===== src/rtl/toy_bus_dtcm_slave_bridge.sv =====
// DTCM terminal slave: ToyBusReq -> 1-cycle SRAM -> credit-protected ToyBusAck FIFO.
// Define TOY_BUS_DTCM_RSP_BYPASS_EN to let an empty FIFO forward the s1 response combinationally.
module toy_bus_dtcm_slave_bridge #(
  parameter int          ADDR_W    = 14,
  parameter int          RSP_DEPTH = 4,
  parameter logic [3:0]  NODE_ID   = 4'h3
) (
  input  logic              clk,
  input  logic              rst_n,
  input  logic              in0_vld,
  output logic              in0_rdy,
  input  logic [31:0]       in0_addr,
  input  logic [3:0]        in0_strb,
  input  logic [31:0]       in0_data,
  input  logic              in0_opcode,
  input  logic [3:0]        in0_src_id,
  input  logic [3:0]        in0_tgt_id,
  output logic              mem_en,
  output logic              mem_wen,
  output logic [ADDR_W-1:0] mem_addr,
  output logic [3:0]        mem_wstrb,
  output logic [31:0]       mem_wdata,
  input  logic [31:0]       mem_rdata,
  output logic              out0_vld,
  input  logic              out0_rdy,
  output logic [31:0]       out0_data,
  output logic              out0_opcode,
  output logic [3:0]        out0_src_id,
  output logic [3:0]        out0_tgt_id
);
  localparam int PW = $clog2(RSP_DEPTH);
  localparam int CW = PW + 1;

  typedef struct packed {
    logic        opcode;
    logic [3:0]  tgt_id;
    logic [31:0] data;
  } rsp_t;

  logic                       s1_vld_q, s1_vld_d;
  logic                       s1_opcode_q, s1_opcode_d;
  logic [3:0]                 s1_tgt_id_q, s1_tgt_id_d;
  rsp_t [RSP_DEPTH-1:0]       fifo_q, fifo_d;
  logic [PW-1:0]              wr_ptr_q, wr_ptr_d, rd_ptr_q, rd_ptr_d;
  logic [CW-1:0]              cnt_q, cnt_d;
  logic [CW:0]                credit;
  logic                       accept, empty, push, pop;
  rsp_t                       s1_rsp, head;
  logic                       unused_ok;

  assign unused_ok = ^{in0_tgt_id, in0_addr[31:ADDR_W+2], in0_addr[1:0]};

  // Credits cover queued entries plus the one in flight in s1, so an issued access always finds a slot.
  assign credit  = {1'b0, cnt_q} + {{CW{1'b0}}, s1_vld_q};
  assign in0_rdy = credit < (CW+1)'(RSP_DEPTH);
  assign accept  = in0_vld & in0_rdy;

  assign mem_en    = accept;
  assign mem_wen   = in0_opcode;
  assign mem_addr  = in0_addr[ADDR_W+1:2];
  assign mem_wstrb = in0_strb;
  assign mem_wdata = in0_data;

  assign s1_rsp = '{opcode: s1_opcode_q, tgt_id: s1_tgt_id_q,
                    data: s1_opcode_q ? 32'h0 : mem_rdata};
  assign empty  = (cnt_q == '0);
  assign pop    = ~empty & out0_rdy;

`ifdef TOY_BUS_DTCM_RSP_BYPASS_EN
  // An empty FIFO forwards s1 directly; the entry is still queued if the consumer stalls.
  assign push     = s1_vld_q & ~(empty & out0_rdy);
  assign out0_vld = ~empty | s1_vld_q;
  assign head     = empty ? s1_rsp : fifo_q[rd_ptr_q];
`else
  assign push     = s1_vld_q;
  assign out0_vld = ~empty;
  assign head     = fifo_q[rd_ptr_q];
`endif

  assign out0_data   = head.data;
  assign out0_opcode = head.opcode;
  assign out0_tgt_id = head.tgt_id;
  assign out0_src_id = NODE_ID;

  always_comb begin
    s1_vld_d    = accept;
    s1_opcode_d = accept ? in0_opcode : s1_opcode_q;
    s1_tgt_id_d = accept ? in0_src_id : s1_tgt_id_q;
    fifo_d      = fifo_q;
    wr_ptr_d    = wr_ptr_q;
    rd_ptr_d    = rd_ptr_q;
    cnt_d       = cnt_q;
    if (push) begin
      fifo_d[wr_ptr_q] = s1_rsp;
      wr_ptr_d         = wr_ptr_q + 1'b1;
    end
    if (pop) rd_ptr_d = rd_ptr_q + 1'b1;
    case ({push, pop})
      2'b10:   cnt_d = cnt_q + 1'b1;
      2'b01:   cnt_d = cnt_q - 1'b1;
      default: cnt_d = cnt_q;
    endcase
  end

  always_ff @(posedge clk or negedge rst_n) begin
    if (!rst_n) begin
      s1_vld_q    <= 1'b0;
      s1_opcode_q <= 1'b0;
      s1_tgt_id_q <= '0;
      fifo_q      <= '0;
      wr_ptr_q    <= '0;
      rd_ptr_q    <= '0;
      cnt_q       <= '0;
    end else begin
      s1_vld_q    <= s1_vld_d;
      s1_opcode_q <= s1_opcode_d;
      s1_tgt_id_q <= s1_tgt_id_d;
      fifo_q      <= fifo_d;
      wr_ptr_q    <= wr_ptr_d;
      rd_ptr_q    <= rd_ptr_d;
      cnt_q       <= cnt_d;
    end
  end
endmodule

===== config.mk =====
export PLATFORM = asap7
export DESIGN_NAME = toy_bus_dtcm_slave_bridge
export DESIGN_NICKNAME = d
export VERILOG_FILES = /design/src/rtl/toy_bus_dtcm_slave_bridge.sv
export SDC_FILE = /design/constraint.sdc
export NUM_CORES = 1
export LEC_CHECK = 0
export BUFFER_PORTS_ARGS = -buffer_cell BUFx2_ASAP7_75t_R
export CORE_MARGIN = 0.75
export CORE_UTILIZATION = 45
export CORNER = BC
export CTS_CLUSTER_SIZE = 20
export DETAILED_ROUTE_END_ITERATION = 8
export PLACE_DENSITY = 0.69
export REMOVE_ABC_BUFFERS = 1
export SLEW_MARGIN = 15
export SYNTH_ARGS = -nofsm -noshare
export SYNTH_HDL_FRONTEND = slang
export SYNTH_SLANG_ARGS = --single-unit

===== constraint.sdc =====
# times in ps, capacitances in fF
create_clock -name clk -period 180 [get_ports clk]
set_input_delay 18 -clock clk [delete_from_list [all_inputs] [get_ports clk]]
set_output_delay 18 -clock clk [all_outputs]
set_load 0.5 [all_outputs]

==> impl_metrics.toml, run 1 <==
[die]
start_util = 0.453
placementRows = 63
dieArea_um2 = 346
die_height_um = 18.6
die_w_um = 18.6
io_pins = 208
core_area_um2 = 290

[clocking]
clkLatencyLatePin_ps = 64
h-tree-depth = 4
clk_pin_slew_ps = 14
cts_buffers = 17
ctsLongestPathBuffers = 2
cts_num_sinks = 161
tritoncts = "built"
cts_root_buf = "BUFx4"

[sta]
max_slew_margin = 0.698
period_share = 1.32
setup-violations-final = 39
slew_violations = 0
setup_slack_ps = -57.1
worst_slew_pin_slew_ps = 96.8
skew_ps = 4.91
max_clock_freq_mhz = 4220
hold_viol_final = 0
rsz0062_at_grt = "yes"
period_minus_slack_ps = 237

[critical_path]
cp_data_arrival_time_ps = 219
end_kind = "output pin"
crit_type = "flop to output pin"
cp_max_fo = 11
path_cells = "BUFx6f -> BUFx6f -> NAND2x1 -> OA211x2 -> AO21x1 -> BUFx2"
cp_slowest_cell = "DFFASRHQNx1"
cp_data_required_time_ps = 162
startpoint_type = "flop"
critPathMaxStageDelay_ps = 48
cpMostUsedCell = "BUFx6f"

[place]
hpwlAfterDp_um = 2070
dpl-instance-area_um2 = 143
io_buffer_count = 81
dp.cells = 1184
gp_congestion = 0.540

[routing]
drc_errors = 0
drt_iter0_drc = 211
antenna_left = 0
vias = 9548
drt_wl_total_um = 3140
first_pass_iters = 4
post_drt_wl_per_cell_um = 2.40
via_per_inst = 7.31

[cells_and_area]
drive_gt1_frac = 0.315
fin_nets = 1282
area_delta_synth_final_pct = 18.8
final_cells = 1307
n_fill_cell = 1545
final_cell_area_um2 = 156
diodes = 0
utilization = 0.538

[pwr]
vdd_drop_max_mv = 19.2
power_density_mw_per_mm2 = 53900
p_leak_nw = 77.3

[synthesis]
ys_seq_elements = 161
yosysWarnings = 1
syn_avg_cell_area_um2 = 0.146
netlist_area_um2 = 131
syn_inst = 902
synth_cell_type_count = 31
synth-seq-area-share = 0.464

[global_routing]
grt_use_m3 = 0.212
use_m2 = 0.255
overflow = 0
grt_max_degree = 39
grt_pass1_vias = 8711
gr-usage-all-layers = 0.113
grt_pass1_wl_um = 4840
use_m4 = 0.0475
busiest_layer = "M2"

[status]
status = "finished, violations left"
violations = "negative setup slack"

[worst_hold_path]
hold_path.class = "input pin to flop"

[run]
drv_cap = 0
## state kept, by name (all words and copies together) (netlist names)
register     flops
fifo_q         148
wr_ptr_q         2
s1_tgt_id_q      4
cnt_q            3
rd_ptr_q         2
s1_opcode_q      1
push             1
## final timing paths
path	cells past startpoint	from	endpoint	slack [ps]
worst max register to register	5	push	fifo_q[122]	7
worst max-delay path	6	rd_ptr_q[0]	out0_tgt_id[0]	-57
worst min register to register	1	fifo_q[38]	fifo_q[38]	38
worst min-delay path	5	mem_rdata[13]	fifo_q[124]	0.5
max in group asynchronous	5	rst_n	fifo_q[88]	131
min in group asynchronous	5	rst_n	fifo_q[120]	7
## stage by stage
step           power [W]  hold WS [ps]  setup slack (ps)  TNS [ps]
5_1_grt          0.00872         0.221             -64.1     -2329
3_3_place_gp     0.00694          27.7              7.28         0
3_5_place_dp     0.00699          27.7              6.59         0
2_1_floorplan    0.00566          1.10              -385    -49884
6_report         0.00842         0.511             -57.1     -2021
4_1_cts          0.00841       0.00979             -56.5     -2034
## synthesized netlist by cell type
cell / count / area share
NOR2x1: 32 / 0.021
NAND2x1: 76 / 0.051
AND2x4: 1 / 0.0011
INVx1: 46 / 0.015
NAND2x2: 1 / 0.0011
BUFx4f: 6 / 0.0053
AOI21x1: 116 / 0.10
AND2x2: 1 / 0.00067
AO21x2: 19 / 0.015
AND5x1: 1 / 0.00089
BUFx6f: 17 / 0.019
NAND3x1: 1 / 0.0012
TIELOx1: 1 / 0.00033
AO21x1: 55 / 0.037
TIEHIx1: 1 / 0.00033
OR3x1: 7 / 0.0047
OR2x2: 37 / 0.025
NOR3x1: 1 / 0.0012
BUFx3: 18 / 0.012
BUFx5: 1 / 0.00089
OA211x2: 38 / 0.034
AND4x1: 75 / 0.058
OA21x2: 5 / 0.0039
DFFASRHQNx1: 161 / 0.46
AND3x1: 40 / 0.027
OAI21x1: 38 / 0.034
OA31x2: 1 / 0.0017
XOR2x2: 1 / 0.0012
BUFx2: 99 / 0.055
NOR2x2: 1 / 0.0011
XNOR2x2: 5 / 0.0061
## per-layer routing
metal	vias to the layer above	wire length, um	share of wire
M3	590	1450	0.46
M7	-	1	0.00032
M6	12	115	0.037
M1	3408	-	-
M2	5319	1080	0.34
M4	147	405	0.13
M5	72	92	0.029
## layout by cell type (no fill, tap or decap)
| master | instances |
|---|---|
| BUFx10 | 16 |
| TIEHIx1 | 163 |
| AND2x4 | 1 |
| AND4x1 | 75 |
| TIELOx1 | 2 |
| INVx1 | 44 |
| OR3x2 | 1 |
| BUFx4f | 1 |
| BUFx3 | 53 |
| CKINVDCx5p33 | 3 |
| AO21x2 | 19 |
| NOR2x1 | 32 |
| AOI21x1 | 116 |
| BUFx4 | 1 |
| BUFx6f | 34 |
| OA211x2 | 38 |
| INVx5 | 6 |
| NOR3x1 | 1 |
| OA31x2 | 1 |
| NAND2x1 | 75 |
| BUFx8 | 1 |
| OR3x1 | 6 |
| AND2x2 | 1 |
| NAND2x2 | 2 |
| OA21x2 | 5 |
| INVx2 | 2 |
| INVx4 | 3 |
| BUFx12f | 3 |
| OAI21x1 | 38 |
| AND3x1 | 40 |
| AND5x1 | 1 |
| XOR2x2 | 1 |
| NAND3x2 | 1 |
| NOR2x2 | 1 |
| DFFASRHQNx1 | 161 |
| BUFx2 | 136 |
| AO21x1 | 55 |
| XNOR2x2 | 5 |
| OR2x2 | 37 |
## report_power, final
part	switching, W	internal, W
Clock	0.000583	0.000607
Combinational	0.00218	0.00220
Sequential	0.000529	0.00233
## final cells by class
type,instances,area (um2),area share
clock buffers,19,3.62,0.0231
clock inverters,12,1.84,0.0118
inverters,46,2.04,0.0131
multi-input cells,552,56.5,0.361
flip-flops and latches,161,61.0,0.391
well taps,126,3.67,0.0235
tie cells,165,7.22,0.0462
repair buffers,226,20.3,0.130
## what timing repair did
| action | 4_1_cts | 5_1_grt |
|---|---|---|
| hold buffers | 67 | 6 |
| pin swaps | 1 | 1 |
| endpoints found under the setup margin | 40 | 43 |
| setup buffers | 15 | 3 |
| endpoints found under the hold margin | 246 | 6 |
| gates resized for setup | 29 | 2 |
| cloned | 1 | 0 |
## logic make-up (layout without fill, tap and decap cells)
group,count (synthesis),after routing,synth area share
xor+xnor,6,6,0.00732
compound gates,272,272,0.227
simple gates,274,274,0.193
flops,161,161,0.464
other cells,2,165,0.000665
buf+inv,187,303,0.107
## worst max-delay path: cells and delay by family (launching register included)
family                 cells  cell delay (ps)
buffers and inverters      3               52
AND/OR/NAND/NOR            1                7
flip-flops                 1               48
AO/OA/AOI/OAI              2               43
Note: power is estimated with default switching activity, not from simulation.
==> run 2, diff against run 1 <==
- HOLD_SLACK_MARGIN: not set -> 2.0
==> impl_metrics.toml, run 2 (same netlist as run 1, synthesis figures left out) <==
[status]
status = "finished, violations left"
violations = "negative setup slack"

[pwr]
swShare = 0.391
p_seq_frac = 0.338
vdd_drop_max_mv = 19.2
p_sw_w = 0.00329
intPower_w = 0.00514
power_density_mw_per_mm2 = 53500
clockPowerShare = 0.141
pwr-share-comb = 0.521
p_leak_nw = 78.1

[die]
placementRows = 63
io_pins = 208
die_w_um = 18.6
dieArea_um2 = 346
start_util = 0.453
core_area_um2 = 290
die_height_um = 18.6

[worst_hold_path]
min_path_cells = 5
hold_path.class = "input pin to flop"

[sta]
max_slew_margin = 0.717
skew_ps = 4.77
rsz0062_at_grt = "yes"
hold_viol_final = 0
slew_violations = 0
period_share = 1.31
setup-violations-final = 39
max_clock_freq_mhz = 4230
period_minus_slack_ps = 236
worst_slew_pin_slew_ps = 90.5
setup_slack_ps = -56.4

[clocking]
h-tree-depth = 4
ctsLongestPathBuffers = 2
cts_root_buf = "BUFx4"
cts_buffers = 17
clk_pin_slew_ps = 13
tritoncts = "built"
cts_num_sinks = 161
clkLatencyLatePin_ps = 64

[critical_path]
cp_slowest_cell = "DFFASRHQNx1"
r2r_cells = 7
cp_data_arrival_time_ps = 218
worst-path-buf-inv = 3
crit_type = "flop to output pin"
startpoint_type = "flop"
end_kind = "output pin"
cp.depth = 6
path_cells = "BUFx6f -> BUFx6f -> NAND2x1 -> OA211x2 -> AO21x1 -> BUFx2"
cp_data_required_time_ps = 162
critPathMaxStageDelay_ps = 48
crit_family = "buffers and inverters"
cpMostUsedCell = "BUFx6f"
cp_max_fo = 11

[run]
drv_cap = 0

[routing]
antenna_left = 0
first_pass_iters = 6
drt_iter0_drc = 212
drc_errors = 0
via_per_inst = 7.25
drt_wl_total_um = 3160
post_drt_wl_per_cell_um = 2.38
vias = 9607

[place]
io_buffer_count = 81
dp.cells = 1184
gp_congestion = 0.540
hpwlAfterDp_um = 2070
dpl-instance-area_um2 = 143

[cells_and_area]
drive_gt1_frac = 0.326
final_common_cell = "TIEHIx1"
final_cell_area_um2 = 158
diodes = 0
final_cell_mix = "TIEHIx1, DFFASRHQNx1, BUFx2"
top_register = "fifo_q"
largestRegisters = "fifo_q (148), s1_tgt_id_q (4), cnt_q (3)"
final_cells = 1326
fin_nets = 1301
area_delta_synth_final_pct = 19.9
largest_reg_flops = 148

[global_routing]
grt_pass1_vias = 8820
gr-usage-all-layers = 0.114
overflow = 0
grt_pass1_wl_um = 4870
grt_max_degree = 39
-- run 2: layout make-up --
class / count / area (um2)
fillers: 1547 / 133
flip-flops and latches: 161 / 61.0
multi-input cells: 552 / 56.5
repair buffers: 245 / 21.7
tie cells: 165 / 7.22
well taps: 126 / 3.67
clock buffers: 19 / 3.62
inverters: 46 / 2.04
clock inverters: 12 / 1.84
-- run 2: metrics by stage --
step / setup WS, ps / hold slack [ps] / total power (W) / TNS (ps) / util
floorplan: -385 / 1.10 / 0.00566 / -49884 / -
global placement: 7.28 / 27.7 / 0.00694 / 0 / 0.491
detailed placement: 6.59 / 27.7 / 0.00699 / 0 / 0.491
CTS: -56.5 / 2.11 / 0.00843 / -2034 / 0.541
global route: -63.9 / 2.14 / 0.00873 / -2319 / 0.543
finish: -56.4 / 4.56 / 0.00844 / -2023 / 0.543
-- run 2: worst reg2reg max path, delay by kind of cell (launching register included) --
family	cells	stage delay, ps
flip-flops	1	45
AO/OA/AOI/OAI	2	43
buffers and inverters	4	57
AND/OR/NAND/NOR	1	16
-- run 2: timing repair --
item                                    in CTS  in global routing
cloned                                       1                  0
gates resized for setup                     29                  2
endpoints found under the hold margin      278                  3
hold buffers                                89                  3
endpoints found under the setup margin      40                 43
setup buffers                               15                  3
pin swaps                                    1                  2
-- run 2: routing by layer --
metal  global-route usage  wire length, um
M5                 0.0221               94
M2                  0.256             1070
M6                 0.0400              115
M4                 0.0477              417
M7                      0                1
M3                  0.215             1460
-- run 2: path summary, 6_finish.rpt --
| path | end | from | slack (ps) |
|---|---|---|---|
| setup / recovery | out0_tgt_id[0] | rd_ptr_q[0] | -56 |
| hold / removal | fifo_q[111] | mem_rdata[0] | 5 |
| setup reg to reg | s1_tgt_id_q[3] | push | 5 |
| hold reg to reg | fifo_q[38] | fifo_q[38] | 38 |
| max in group asynchronous | fifo_q[88] | rst_n | 131 |
| min in group asynchronous | fifo_q[120] | rst_n | 8 |
-- run 2: power groups by stage --
stage	clock, W	combinational, W	sequential [W]
floorplan	0	0.00249	0.00318
global placement	0	0.00403	0.00291
detailed placement	0	0.00407	0.00292
CTS	0.00120	0.00437	0.00286
global route	0.00124	0.00459	0.00290
finish	0.00119	0.00439	0.00286
==> run 3, diff against run 2 <==
- CORE_UTILIZATION: 45 -> 56
- PLACE_DENSITY: 0.69 -> 0.82
==> impl_metrics.toml, run 3 (same netlist as run 1, synthesis figures left out) <==
[die]
dieArea_um2 = 283
die_height_um = 16.8
core_area_um2 = 231
placementRows = 56
start_util = 0.569
io_pins = 208
die_w_um = 16.8

[place]
io_buffer_count = 81
gp_congestion = 0.543
post-place-ws_ps = 3.88
hpwlAfterDp_um = 1950

[critical_path]
critPathMaxStageDelay_ps = 46
crit_path_end = "out0_data[5]"
startpoint_type = "flop"
end_kind = "output pin"
crit_path_start = "rd_ptr_q[0]"
reg2reg_to = "fifo_q[68]"
cp_data_required_time_ps = 162
timing.rr.start = "push"
cp_data_arrival_time_ps = 218
rrSetupSlack_ps = -1
cp_max_fo = 24
path_cells = "BUFx3 -> BUFx12f -> NAND2x1 -> OA211x2 -> AO21x1 -> BUFx3"
cpMostUsedCell = "BUFx3"
cp_slowest_cell = "DFFASRHQNx1"
r2r_cells = 7
crit_type = "flop to output pin"

[clocking]
cts_buffers = 17
cts_num_sinks = 161
cts_root_buf = "BUFx4"
clkLatencyLatePin_ps = 63
clk_pin_slew_ps = 16
h-tree-depth = 4
ctsLongestPathBuffers = 2
tritoncts = "built"

[sta]
skew_ps = 4.95
max_slew_margin = 0.733
tns_ps = -2022
period_share = 1.31
slew_violations = 0
rsz0062_at_grt = "yes"
max_clock_freq_mhz = 4240
worst_slew_pin_slew_ps = 85.3
hold_viol_final = 0
setup-violations-final = 45
period_minus_slack_ps = 236
setup_slack_ps = -55.9

[cells_and_area]
final_cell_mix = "TIEHIx1, DFFASRHQNx1, BUFx2"
final_common_cell = "TIEHIx1"
drive_gt1_frac = 0.310
top_register = "fifo_q"
fin_nets = 1272
n_fill_cell = 1145
diodes = 0
utilization = 0.673
seq_area_um2 = 61.0
area_delta_synth_final_pct = 18.2
largestRegisters = "fifo_q (148), s1_tgt_id_q (4), cnt_q (3)"
multiInputGateArea_um2 = 56.6
largest_reg_flops = 148

[status]
violations = "negative setup slack"
status = "finished, violations left"

[routing]
antenna_left = 0
first_pass_iters = 4
via_per_inst = 7.54
drt_wl_total_um = 3080
post_drt_wl_per_cell_um = 2.40
drc_errors = 0
vias = 9679
drt_iter0_drc = 145

[global_routing]
grt_pass1_wl_um = 4760
grt_pass1_vias = 8832
grt_max_degree = 40
overflow = 0
gr-usage-all-layers = 0.134

[pwr]
power_density_mw_per_mm2 = 54800
vdd_drop_max_mv = 17.4
clockPowerShare = 0.140
p_leak_nw = 77.9
pwr-share-comb = 0.524
intPower_w = 0.00525
swShare = 0.383
p_seq_frac = 0.336
p_sw_w = 0.00326

[run]
drv_cap = 0

[worst_hold_path]
hold_path.class = "input pin to flop"
min_path_cells = 5
==> run 3: worst min-delay path by stage <==
stage / startpoint / slack (ps) / endpoint
detailed placement: rst_n / 26 / fifo_q[138]
CTS: out0_rdy / 2 / rd_ptr_q[1]
global placement: rst_n / 27 / fifo_q[138]
floorplan: rst_n / 1 / cnt_q[0]
global route: mem_rdata[21] / 2 / fifo_q[132]
finish: out0_rdy / 3 / cnt_q[2]
==> run 3: what timing repair did <==
item                                    in CTS  in global routing
setup buffers                               12                  3
endpoints found under the setup margin      40                 46
pin swaps                                    0                  4
cloned                                       6                  1
endpoints found under the hold margin      193                  0
resized for setup                           59                 14
hold buffers                                68                  0
==> run 3: through the flow <==
stage	power, W	instances	hold slack [ps]	area, um2
5_1_grt	0.00878	1283	2.40	155
6_report	0.00851	1283	2.90	155
2_1_floorplan	0.00566	924	1.10	127
3_5_place_dp	0.00691	1162	26.1	141
4_1_cts	0.00845	1279	2.01	154
3_3_place_gp	0.00684	1162	26.6	141
==> run 3: critical path, delay by kind of cell (launching register included) <==
| family | cells | cell delay, ps |
|---|---|---|
| AO/OA/AOI/OAI | 2 | 44 |
| buffers and inverters | 3 | 50 |
| flip-flops | 1 | 46 |
| AND/OR/NAND/NOR | 1 | 8 |
==> run 3: power groups by stage <==
| stage | sequential [W] | clock, W | combinational, W |
|---|---|---|---|
| final | 0.00286 | 0.00119 | 0.00446 |
| after detailed placement | 0.00291 | 0 | 0.00400 |
| after CTS | 0.00286 | 0.00120 | 0.00439 |
| after global placement | 0.00290 | 0 | 0.00394 |
| after global routing | 0.00290 | 0.00124 | 0.00465 |
| after floorplan | 0.00318 | 0 | 0.00249 |
==> run 3: area by class of cell <==
type	count	area share
Sequential cell	161	0.393
Multi-Input combinational cell	552	0.364
Timing Repair Buffer	216	0.131
Tie cell	165	0.0464
Clock buffer	23	0.0275
Tap cell	112	0.0210
Inverter	46	0.0131
Clock inverter	8	0.00413
==> run 3: metal layers <==
layer,routed length [um],vias up,global-route usage
M1,-,3387,-
M2,924,5287,0.298
M3,1460,797,0.263
M4,495,128,0.0484
M5,92,66,0.0261
M6,103,14,0.0446
M7,1,-,0
